`config.mk`:
```
export PLATFORM = ihp-sg13g2
export DESIGN_NAME = line_event_encoder
export DESIGN_NICKNAME = d
export VERILOG_FILES = /design/src/rtl/line_enc_pkg.sv /design/src/rtl/line_enc_fifo.sv /design/src/rtl/line_event_encoder.sv
export SDC_FILE = /design/constraint.sdc
export NUM_CORES = 1
export LEC_CHECK = 0
export BUFFER_PORTS_ARGS = -buffer_cell sg13g2_buf_2
export CAP_MARGIN = 10
export CORE_MARGIN = 25
export CORE_UTILIZATION = 40
export DETAILED_ROUTE_END_ITERATION = 8
export SYNTH_ARGS = -nofsm -noshare
export SYNTH_HDL_FRONTEND = slang
export SYNTH_SLANG_ARGS = --single-unit
```
`constraint.sdc`:
```
create_clock -name clk -period 1.9 [get_ports clk]
set_input_delay 0.38 -clock clk [delete_from_list [all_inputs] [get_ports clk]]
set_output_delay 0.38 -clock clk [all_outputs]
set_load 0.005 [all_outputs]
```
`src/rtl/line_enc_pkg.sv`:
```
// Shared types and helpers for the line event encoder: code width, line index type,
// priority encoder and population count over the request vector.
package line_enc_pkg;

  localparam int N_LINES_DEF = 4;
  localparam int CODE_W      = $clog2(N_LINES_DEF);

  typedef logic [CODE_W-1:0] line_code_t;

  // Bit 0 has the highest priority, so scan from the top and let lower bits overwrite.
  function automatic line_code_t lowest_index(input logic [N_LINES_DEF-1:0] v);
    line_code_t idx;
    idx = '0;
    for (int i = N_LINES_DEF - 1; i >= 0; i--) begin
      if (v[i]) idx = line_code_t'(i);
    end
    return idx;
  endfunction

  function automatic int unsigned popcount(input logic [N_LINES_DEF-1:0] v);
    int unsigned n;
    n = 0;
    for (int i = 0; i < N_LINES_DEF; i++) begin
      n += int'(v[i]);
    end
    return n;
  endfunction

endpackage

```
`src/rtl/line_enc_fifo.sv`:
```
// Synchronous show-ahead FIFO: rd_data always presents the head entry; push and pop may
// coincide, including when full, in which case the freed head slot takes the new entry.
module line_enc_fifo #(
  parameter int DEPTH = 4,
  parameter int WIDTH = 2
) (
  input  logic                     clk,
  input  logic                     rst,
  input  logic                     push,
  input  logic [WIDTH-1:0]         wr_data,
  input  logic                     pop,
  output logic [WIDTH-1:0]         rd_data,
  output logic                     full,
  output logic                     empty,
  output logic [$clog2(DEPTH):0]   count
);

  localparam int PTR_W = $clog2(DEPTH);
  localparam int CNT_W = PTR_W + 1;

  logic [WIDTH-1:0] mem [DEPTH];
  logic [PTR_W-1:0] wr_ptr;
  logic [PTR_W-1:0] rd_ptr;
  logic [CNT_W-1:0] count_next;
  logic             wr_ok;
  logic             rd_ok;

  // NOTE: every signal assigned in an always_comb gets a default first, so no path
  // leaves it unassigned and no latch is inferred.
  always_comb begin
    wr_ok      = push && (!full || pop);
    rd_ok      = pop && !empty;
    count_next = count;
    case ({wr_ok, rd_ok})
      2'b10:   count_next = count + 1'b1;
      2'b01:   count_next = count - 1'b1;
      default: count_next = count;
    endcase
  end

  // NOTE: state uses non-blocking assignments so every flop samples the pre-edge values,
  // independent of statement order. The storage array is reset as well: it is tiny, and
  // the head output must read zero straight out of reset rather than stale data.
  always_ff @(posedge clk) begin
    if (rst) begin
      wr_ptr <= '0;
      rd_ptr <= '0;
      count  <= '0;
      full   <= 1'b0;
      empty  <= 1'b1;
      for (int i = 0; i < DEPTH; i++) mem[i] <= '0;
    end else begin
      if (wr_ok) begin
        mem[wr_ptr] <= wr_data;
        wr_ptr      <= wr_ptr + 1'b1;
      end
      if (rd_ok) rd_ptr <= rd_ptr + 1'b1;
      count <= count_next;
      full  <= (count_next == CNT_W'(DEPTH));
      empty <= (count_next == '0);
    end
  end

  assign rd_data = mem[rd_ptr];

endmodule

```
`src/rtl/line_event_encoder.sv`:
```
// Synchronizes active-low request lines, turns new assertions into priority-encoded
// line indices and queues them for a valid/ready consumer, with sticky error flags.
module line_event_encoder
  import line_enc_pkg::*;
#(
  parameter int N_LINES     = N_LINES_DEF,
  parameter int FIFO_DEPTH  = 4,
  parameter int SYNC_STAGES = 2
) (
  input  logic                        clk,
  input  logic                        rst,
  input  logic                        en_n,
  input  logic [N_LINES-1:0]          lines_n,
  output logic [CODE_W-1:0]           code_out,
  output logic                        code_valid,
  input  logic                        code_ready,
  output logic [$clog2(FIFO_DEPTH):0] fifo_count,
  output logic                        multi_err,
  output logic                        overflow,
  input  logic                        err_clr
);

  logic [N_LINES-1:0] sync_q [SYNC_STAGES];
  logic [N_LINES-1:0] asserted;
  logic [N_LINES-1:0] asserted_d;
  logic [N_LINES-1:0] rise;
  logic               ev;
  logic               ev_multi;
  line_code_t         ev_code;
  logic               pop;
  logic               fifo_full;
  logic               fifo_empty;
  logic               ovf_set;

  // Synchronizer resets to all-ones so a line held low through reset reads as a fresh
  // assertion once reset is released.
  always_ff @(posedge clk) begin
    if (rst) begin
      for (int i = 0; i < SYNC_STAGES; i++) sync_q[i] <= '1;
    end else begin
      sync_q[0] <= lines_n;
      for (int i = 1; i < SYNC_STAGES; i++) sync_q[i] <= sync_q[i-1];
    end
  end

  // History tracks the lines even while disabled, so a line already held when the
  // enable arrives is not mistaken for a new event.
  always_ff @(posedge clk) begin
    if (rst) asserted_d <= '0;
    else     asserted_d <= asserted;
  end

  always_comb begin
    asserted = ~sync_q[SYNC_STAGES-1];
    rise     = asserted & ~asserted_d;
    ev       = (rise != '0) && !en_n;
    ev_code  = lowest_index(rise);
    ev_multi = ev && (popcount(rise) > 1);
    pop      = code_valid && code_ready;
    ovf_set  = ev && fifo_full && !pop;
  end

  line_enc_fifo #(
    .DEPTH (FIFO_DEPTH),
    .WIDTH (CODE_W)
  ) u_fifo (
    .clk     (clk),
    .rst     (rst),
    .push    (ev),
    .wr_data (ev_code),
    .pop     (pop),
    .rd_data (code_out),
    .full    (fifo_full),
    .empty   (fifo_empty),
    .count   (fifo_count)
  );

  assign code_valid = !fifo_empty;

  // A setting event in the same cycle as err_clr wins over the clear.
  always_ff @(posedge clk) begin
    if (rst) begin
      multi_err <= 1'b0;
      overflow  <= 1'b0;
    end else begin
      if (ev_multi)     multi_err <= 1'b1;
      else if (err_clr) multi_err <= 1'b0;
      if (ovf_set)      overflow  <= 1'b1;
      else if (err_clr) overflow  <= 1'b0;
    end
  end

endmodule

```
==> results of run 1 <==
## flip-flops by register name (all words and copies together), names as in the netlist, named ones only
register       cells
u_fifo.empty       1
u_fifo.full        1
u_fifo.rd_ptr      2
sync_q             8
overflow           1
u_fifo.wr_ptr      2
u_fifo.mem         8
asserted_d         4
multi_err          1
u_fifo.count       3
## cells in the mapped netlist, types with 2 or more instances
library cell  count
a21oi_1          11
a22oi_1           5
and2_1            4
buf_1             5
dfrbpq_1         33
inv_1             4
mux2_1            2
mux4_1            2
nand2_1          10
nand2b_1         13
nor2_1           23
nor2b_1           3
nor3_1            4
nor4_1            5
nor4_2            2
o21ai_1           4
or2_1            11
xnor2_1           2
## final cells by class
class	count	area, um2	share of cell area, %
Sequential cell	33	1617	48.58
Multi-Input combinational cell	109	1092	32.82
Inverter	4	21.77	0.6543
Timing Repair Buffer	22	188.7	5.671
Clock buffer	9	130.6	3.926
Tie cell	33	239.5	7.197
Clock inverter	7	38.10	1.145
## critical path, delay by kind of cell
family	cells	cell delay, ns
AO/OA/AOI/OAI	1	0.07
buffers and inverters	1	0.06
AND/OR/NAND/NOR	4	0.84
## per-layer routing
metal,wire [um],share of wire (%),up-vias,track usage [%]
Metal1,-,-,635,-
Metal2,2362,56,510,8.994
Metal3,1842,44,12,5.760
Metal4,27,0.64,0,0
Metal5,0,0,-,0
## stage by stage
stage | power [uW] | worst slack [ns] | cells | cell area [um2] | hold WS [ns]
6_report | 1467 | 0.6519 | 217 | 3328 | 0.2502
5_1_grt | 1539 | 0.5131 | 217 | 3328 | 0.2653
4_1_cts | 1483 | 0.6532 | 217 | 3328 | 0.2534
3_5_place_dp | 1125 | 0.4194 | 201 | 3159 | 0.2451
3_3_place_gp | 1120 | 0.4315 | 201 | 3159 | 0.2399
2_1_floorplan | 1086 | 0.6986 | 185 | 3021 | 0.2325
## cell usage in the layout, fill, tap and decap left out, drive strengths merged, types with 5 or more instances in the layout
master  instances
a22oi           5
a21oi          11
inv            11
dfrbpq         33
nor3            5
tiehi          33
or2            11
nand2b         13
nand2          10
buf            31
nor2           24
nor4            7
## logic make-up after synthesis
group	synth area share [%]
xor+xnor	1.562
mux	4.034
other cells	0.2603
flops	57.97
compound gates	7.346
simple gates	26.22
buf+inv	2.603
## worst max path at each step
stage	from	end	slack (ns)	cells past startpoint
global route	u_fifo.empty	u_fifo.mem[3][0]	0.51	5
finish	code_ready	u_fifo.mem[3][0]	0.65	6
global placement	code_ready	u_fifo.mem[3][1]	0.43	6
detailed placement	code_ready	u_fifo.mem[3][0]	0.42	6
floorplan	code_ready	u_fifo.mem[3][0]	0.70	6
CTS	u_fifo.empty	u_fifo.mem[3][1]	0.65	5
## power groups by stage
stage | clock network, uW | logic, uW | registers (uW)
2_1_floorplan | 0 | 92.6 | 993
3_5_place_dp | 0 | 127 | 998
3_3_place_gp | 0 | 123 | 997
5_1_grt | 406 | 142 | 990
6_report | 352 | 127 | 988
4_1_cts | 367 | 127 | 988
==> impl_metrics.json, run 1 <==
{
  "status": "complete, no violations",
  "synth_top_cell_area_share_pct": 57.97,
  "cts_resized": 0,
  "insertion_delay_ns": 0.22,
  "clockBufferDepth": 2,
  "grt_max_degree": 9,
  "synth_flop_cell": "dfrbpq_1",
  "hold_end": "asserted_d[3]",
  "p_leak_uw": 0.2116,
  "skew_ns": 0.004235,
  "combPwrFrac_pct": 8.6,
  "crit_path_max_incr_delay_ns": 0.42,
  "synth.area.top_cells": "dfrbpq_1 (58%), nor2_1 (6.0%), nand2b_1 (4.2%)",
  "dp_hpwl_mm": 3.233,
  "finalCritPeriodShare_pct": 65.69,
  "firstDrtPassIters": 4,
  "critical_path_class": "primary input to flop",
  "crit_path_max_fanout": 6,
  "coreArea_mm2": 0.006592,
  "timing.fmax_mhz": 801.2,
  "worstHoldStart": "sync_q[0][7]",
  "cp.required_ns": 2.00,
  "avgViaCountPerCell": 5.332,
  "grt_pass1_vias": 1197,
  "cap_violations": 0,
  "switchingPower_uw": 253.1,
  "reg2regPathDepth": 5,
  "drive_gt1_share_pct": 13.82,
  "setup_viol_count_final": 0,
  "start_kind": "primary input",
  "timing.rr.end": "u_fifo.mem[3][0]",
  "finalHoldViolCount": 0,
  "drv_fanout": 0,
  "yosysTopAreaCell": "dfrbpq_1",
  "synth_cell_type_count": 28,
  "wire_per_inst_um": 19.50,
  "ir_drop_v": 0.003971,
  "drt-total-wl_mm": 4.232,
  "pwr-share-clk_pct": 24.0,
  "clockRootBuffer": "buf_4",
  "synth.ff_latch_count": 33,
  "htreeDepth": 3,
  "synth_area_mm2": 0.002789,
  "crit_chain": "buf_2 > nand2b_1 > and2_1 > nor4_1 > nand2b_1 > a21oi_1",
  "crit_path_end_kind": "flop",
  "cts_tree": "done",
  "drv_slew": 0,
  "power.internal_uw": 1214,
  "drt_drc_violations_left": 0,
  "worst_slew_pin_slew_ns": 0.4563,
  "synth_warnings": 1,
  "ys_seq_area_share_pct": 57.97,
  "cts_buffers": 9,
  "io_pins": 17,
  "antenna_left": 0,
  "worstReg2RegStart": "u_fifo.empty",
  "cts.sinks": 33,
  "num_vias": 1157,
  "syn_area_per_cell_um2": 18.23,
  "min_period_ns": 1.248,
  "fin_util_pct": 50.48,
  "min_path_cells": 1,
  "netlist_instances": 153,
  "max-slew-margin-rel_pct": 81.80,
  "place.gp.congestion": 0.4856,
  "hp-class": "flop to flop",
  "die_height_um": 133.5,
  "grt_usage_pct": 3.597,
  "cts_setup_buffers": 0,
  "cp_data_arrival_time_ns": 1.35,
  "antennaDiodeCount": 0,
  "seqPwrFrac_pct": 67.3,
  "switching_share_pct": 17.25,
  "clkTransAtPathRegs_ns": 0.04,
  "antenna_found_initial": 0,
  "first_iter_violations": 34,
  "overflow": 0,
  "fin_nets": 221,
  "areaGrowthSynthToFinish_pct": 19.32,
  "powerDensity_mw_per_mm2": 441.0,
  "tap_cells": 0,
  "crit_top_cell": "nand2b_1",
  "initial_utilization_pct": 42.31,
  "num_rows": 21,
  "rsz0062_at_grt": "false",
  "critPathSlowestCell": "nor4_1",
  "die_area_mm2": 0.01782,
  "fp.dieW_um": 133.5,
  "final.setup.tns_ns": 0,
  "ctsHoldBuffers": 0,
  "grt_pass1_wl_mm": 7.005,
  "portBuffers": 16,
  "nFillCells": 398,
  "r2r_setup_slack_ns": 0.65
}
Note: power is estimated with default switching activity, not from simulation.
==> inputs of run 2 (changes only) <==
==> constraint.sdc (replaced) <==
create_clock -name clk -period 1.04 [get_ports clk]
set_input_delay 0.208 -clock clk [delete_from_list [all_inputs] [get_ports clk]]
set_output_delay 0.208 -clock clk [all_outputs]
set_load 0.005 [all_outputs]
==> run 2 against run 1 <==
  * The flow now finishes with violations (negative setup slack)
  * Routed wire length is 9.4% higher
  * Cell area grew 7.1%
  * Highest routed layer unchanged
  * Clock skew fell by 0.0019 ns
  * Critical path depth rose by 1
  * Non-clock buffer count grew 25
  * Global-route usage rose by 0.34 points
  * Combinational power grew 110%
  * Via count is 7.6% higher
  * Flip-flop and latch count unchanged
==> impl_metrics.json, run 2 (synthesized netlist as in run 1, its figures left out) <==
{
  "ir_drop_v": 0.004081,
  "tap_cells": 0,
  "grt_max_degree": 9,
  "drv_fanout": 0,
  "cp.required_ns": 1.14,
  "coreArea_mm2": 0.006592,
  "start_kind": "flop",
  "worst_slew_pin_slew_ns": 0.2215,
  "critPathSlowestCell": "nor4_2",
  "min_period_ns": 1.097,
  "overflow": 0,
  "antenna_left": 0,
  "fin_nets": 246,
  "setup_viol_count_final": 10,
  "powerDensity_mw_per_mm2": 760.4,
  "timing.rr.end": "u_fifo.empty",
  "status": "complete, but fails checks",
  "num_rows": 21,
  "hp-class": "primary input to flop",
  "clockRootBuffer": "buf_4",
  "firstDrtPassIters": 4,
  "wire_per_inst_um": 19.14,
  "cp_data_arrival_time_ns": 1.20,
  "htreeDepth": 3,
  "path_buf_inv": 2,
  "critical_path_class": "flop to flop",
  "grt_pass1_vias": 1266,
  "initial_utilization_pct": 42.31,
  "p_leak_uw": 0.2027,
  "num_vias": 1245,
  "cts_buffers": 9,
  "reg_top3": "sync_q x8, u_fifo.mem x8, asserted_d x4",
  "antennaDiodeCount": 0,
  "grt_usage_pct": 3.938,
  "worstReg2RegStart": "sync_q[0][6]",
  "crit_chain": "nor2_2 > nor4_2 > buf_2 > nor4_2 > buf_2 > a221oi_1 > o21ai_1",
  "place_ws_ns": -0.09466,
  "multi_input_area_mm2": 0.001132,
  "cts_tree": "done",
  "violations": "negative setup slack",
  "cts.sinks": 33,
  "reg2regPathDepth": 7,
  "worstHoldStart": "lines_n[1]",
  "timing.fmax_mhz": 911.3,
  "cp_top_family": "simple AND/OR/NAND/NOR gates",
  "skew_ns": 0.002358,
  "die_height_um": 133.5,
  "fin_util_pct": 54.06,
  "crit_path_max_incr_delay_ns": 0.23,
  "fin_ws_ns": -0.05728,
  "cap_violations": 0,
  "max-slew-margin-rel_pct": 91.17,
  "antenna_found_initial": 0,
  "ctsHoldBuffers": 0,
  "layout_commonest_cell": "tiehi",
  "insertion_delay_ns": 0.22,
  "crit_path_max_fanout": 5,
  "avgViaCountPerCell": 5.145,
  "rsz0062_at_grt": "true",
  "portBuffers": 16,
  "drive_gt1_share_pct": 18.60,
  "r2r_setup_slack_ns": -0.06,
  "io_pins": 17,
  "first_iter_violations": 78,
  "post_dp_cell_area_mm2": 0.003295,
  "drv_slew": 0,
  "p_total_uw": 2710,
  "worst-path-stages": 7,
  "drt_drc_violations_left": 0,
  "finalHoldViolCount": 0,
  "layout_common_cells": "tiehi (33), dfrbpq_1 (31), buf_1 (25)",
  "grt_pass1_wl_mm": 7.509,
  "hold_end": "sync_q[0][1]",
  "crit_path_end_kind": "flop",
  "drt-total-wl_mm": 4.631,
  "fp.dieW_um": 133.5,
  "areaGrowthSynthToFinish_pct": 27.78,
  "place.gp.congestion": 0.4886,
  "fin_area_mm2": 0.003563,
  "clkTransAtPathRegs_ns": 0.04,
  "clockBufferDepth": 2,
  "nFillCells": 377,
  "die_area_mm2": 0.01782,
  "min_path_cells": 2,
  "seq_area_mm2": 0.001620,
  "finalCritPeriodShare_pct": 105.5,
  "dp_hpwl_mm": 3.478,
  "hold_slack_ns": 0.1441
}
-- run 2: cell count changes in the layout (fill, tap and decap cells not counted), moves of 2 or more --
cell / previous run / this run
buf_1: 6 / 25
dfrbpq_1: 33 / 31
nor2_1: 23 / 20
nor4_1: 5 / 3
nor2_2: 1 / 4
dfrbpq_2: 0 / 2
buf_2: 16 / 22
nor4_2: 2 / 4
-- run 2: worst max path at each step --
stage / startpoint / to / slack [ns]
2_1_floorplan: sync_q[0][4] / u_fifo.count[1] / -0.0007
3_3_place_gp: asserted_d[1] / u_fifo.count[2] / -0.03
3_5_place_dp: asserted_d[1] / u_fifo.count[2] / -0.09
4_1_cts: sync_q[0][4] / u_fifo.count[2] / -0.04
5_1_grt: sync_q[0][6] / u_fifo.empty / -0.14
6_report: sync_q[0][6] / u_fifo.empty / -0.06
-- run 2: timing repair --
item,4_1_cts,5_1_grt
gates resized for setup,5,6
setup buffers,6,3
pin swaps,6,11
setup endpoints to repair,9,16
-- run 2: layer usage --
metal	vias to the layer above	part of all wire (%)	routed length, um	GRT usage (%)
Metal2	526	57	2640	10.76
Metal4	0	3.8	177	0
Metal3	31	39	1813	5.600
Metal5	-	0	0	0
Metal1	688	-	-	-
-- run 2: final cells by class --
| type | instances | area share [%] |
|---|---|---|
| clock inverter | 7 | 1.069 |
| clock buffer | 9 | 3.666 |
| inverter | 4 | 0.6110 |
| sequential | 33 | 45.47 |
| tie | 33 | 6.721 |
| multi-input combinational | 109 | 31.77 |
| timing repair buffer | 47 | 10.69 |
-- run 2: where the power goes --
group / internal (uW) / switching [uW]
Clock: 336 / 301
Combinational: 134 / 131
Sequential: 1770 / 37.8
-- run 2: metrics by stage --
step / TNS [ns] / std cells
after detailed placement: -0.5457 / 219
final: -0.2885 / 242
after CTS: -0.09441 / 240
after floorplan: -0.0006756 / 185
after global placement: -0.06740 / 219
after global routing: -1.296 / 242
==> inputs of run 3 (changes only) <==
--- a/config.mk
+++ b/config.mk
@@ -8,8 +8,10 @@
 export BUFFER_PORTS_ARGS = -buffer_cell sg13g2_buf_2
 export CAP_MARGIN = 10
 export CORE_MARGIN = 25
-export CORE_UTILIZATION = 40
+export CORE_UTILIZATION = 51
 export DETAILED_ROUTE_END_ITERATION = 8
+export PLACE_DENSITY = 0.76
+export SETUP_SLACK_MARGIN = 0.1
 export SYNTH_ARGS = -nofsm -noshare
 export SYNTH_HDL_FRONTEND = slang
 export SYNTH_SLANG_ARGS = --single-unit
==> run 3 against run 2 <==
  * Cell count is 0.83% lower
  * Clock skew is 0.0015 ns higher
  * The run still ends with negative setup slack unresolved
  * Sequential share of layout area is 0.23 points lower
  * Routed wire length is 4.4% higher
  * Highest routed layer unchanged
  * Non-clock buffer count is 2 lower
  * Critical path type unchanged
  * Global-route usage is 0.53 points higher
  * Via count is 0.48% higher
  * Combinational power is 2% higher
==> impl_metrics.json, run 3 (synthesized netlist as in run 1, its figures left out) <==
{
  "status": "complete, but fails checks",
  "violations": "negative setup slack",
  "switchingPower_uw": 484.9,
  "seqPwrFrac_pct": 66.3,
  "critical_path_class": "flop to flop",
  "htreeDepth": 3,
  "coreArea_mm2": 0.005274,
  "wire_per_inst_um": 20.15,
  "num_rows": 19,
  "io_pins": 17,
  "antenna_found_initial": 0,
  "ir_drop_v": 0.004069,
  "p_total_uw": 2727,
  "nFillCells": 256,
  "finalCritPeriodShare_pct": 101.2,
  "antennaDiodeCount": 0,
  "grt_max_degree": 9,
  "clockRootBuffer": "buf_4",
  "drv_fanout": 0,
  "crit_path_max_fanout": 8,
  "firstDrtPassIters": 4,
  "cts_buffers": 9,
  "cp_data_arrival_time_ns": 1.16,
  "cap_violations": 0,
  "die_height_um": 123.9,
  "switching_share_pct": 17.78,
  "pwr-share-clk_pct": 23.8,
  "max-slew-margin-rel_pct": 91.10,
  "insertion_delay_ns": 0.22,
  "p_leak_uw": 0.1229,
  "timing.fmax_mhz": 949.9,
  "place.gp.congestion": 0.4775,
  "worst_slew_pin_slew_ns": 0.2232,
  "initial_utilization_pct": 52.87,
  "areaGrowthSynthToFinish_pct": 28.56,
  "place_ws_ns": -0.03194,
  "grt_pass1_vias": 1244,
  "cts.sinks": 33,
  "finalHoldViolCount": 0,
  "dp_hpwl_mm": 3.438,
  "drive_gt1_share_pct": 21.25,
  "avgViaCountPerCell": 5.213,
  "start_kind": "flop",
  "drt-total-wl_mm": 4.835,
  "grt_pass1_wl_mm": 7.552,
  "first_iter_violations": 68,
  "rsz0062_at_grt": "true",
  "clkTransAtPathRegs_ns": 0.04,
  "skew_ns": 0.003844,
  "fp.dieW_um": 123.9,
  "overflow": 0,
  "hp-class": "primary input to flop",
  "cp.required_ns": 1.14,
  "num_vias": 1251,
  "drv_slew": 0,
  "cts_tree": "done",
  "crit_path_end_kind": "flop",
  "drt_drc_violations_left": 0,
  "grt_usage_pct": 4.470,
  "ctsHoldBuffers": 0,
  "layout_commonest_cell": "tiehi",
  "setup_viol_count_final": 2,
  "fin_ws_ns": -0.01272,
  "combPwrFrac_pct": 9.9,
  "powerDensity_mw_per_mm2": 760.6,
  "reg_top3": "sync_q x8, u_fifo.mem x8, asserted_d x4",
  "clockBufferDepth": 2,
  "tap_cells": 0,
  "power.internal_uw": 2242,
  "layout_common_cells": "tiehi (33), dfrbpq_1 (30), buf_1 (23)",
  "portBuffers": 16,
  "antenna_left": 0,
  "min_period_ns": 1.053,
  "fin_nets": 244,
  "die_area_mm2": 0.01536
}
## run 3: power by group through the flow
stage / clock [uW] / combinational [uW] / sequential (uW)
2_1_floorplan: 0 / 169 / 1810
3_3_place_gp: 0 / 233 / 1820
3_5_place_dp: 0 / 241 / 1820
4_1_cts: 676 / 259 / 1810
5_1_grt: 734 / 300 / 1810
6_report: 649 / 270 / 1810
## run 3: critical path, stage by stage, from the launching register on
cell and delay, ns:
dfrbpq_1 0.19, nor2_2 0.04, nor4_2 0.15, buf_4 0.16, or2_1 0.13, a22oi_1 0.10, mux2_1 0.16
## run 3: layout make-up
type,instances,area (um2),area share (%)
clock buffer,9,130.6,3.644
inverter,4,21.77,0.6073
clock inverter,7,38.10,1.063
multi-input combinational,109,1161,32.39
tie,33,239.5,6.680
sequential,33,1622,45.24
timing repair buffer,45,372.0,10.37
## run 3: what timing repair did
| item | in CTS | in global routing |
|---|---|---|
| gates resized for setup | 11 | 8 |
| endpoints found under the setup margin | 16 | 19 |
| setup buffers | 6 | 2 |
| pin swaps | 11 | 8 |
## run 3: per-layer routing
metal / GRT usage (%) / wire [um]
Metal5: 0 / 0
Metal4: 0.2086 / 321
Metal3: 5.581 / 1644
Metal2: 13.02 / 2868
## run 3: final timing paths
| kind | depth (start not counted) | startpoint | to | slack, ns |
|---|---|---|---|---|
| setup / recovery | 6 | asserted_d[1] | u_fifo.count[1] | -0.01 |
| hold / removal | 2 | lines_n[0] | sync_q[0][0] | 0.15 |
| setup reg to reg | 6 | asserted_d[1] | u_fifo.count[1] | -0.01 |
| hold reg to reg | 1 | sync_q[0][6] | asserted_d[2] | 0.26 |
## run 3: metrics by stage
stage	util (%)	cells	TNS [ns]	cell area, um2	hold slack (ns)
6_report	67.97	240	-0.01296	3585	0.1497
5_1_grt	67.97	240	-0.7317	3585	0.1249
4_1_cts	67.15	238	0	3542	0.1412
3_5_place_dp	62.06	216	-0.1490	3273	0.2384
3_3_place_gp	62.06	216	-0.004533	3273	0.2369
2_1_floorplan	-	185	-0.0001842	3021	0.2325
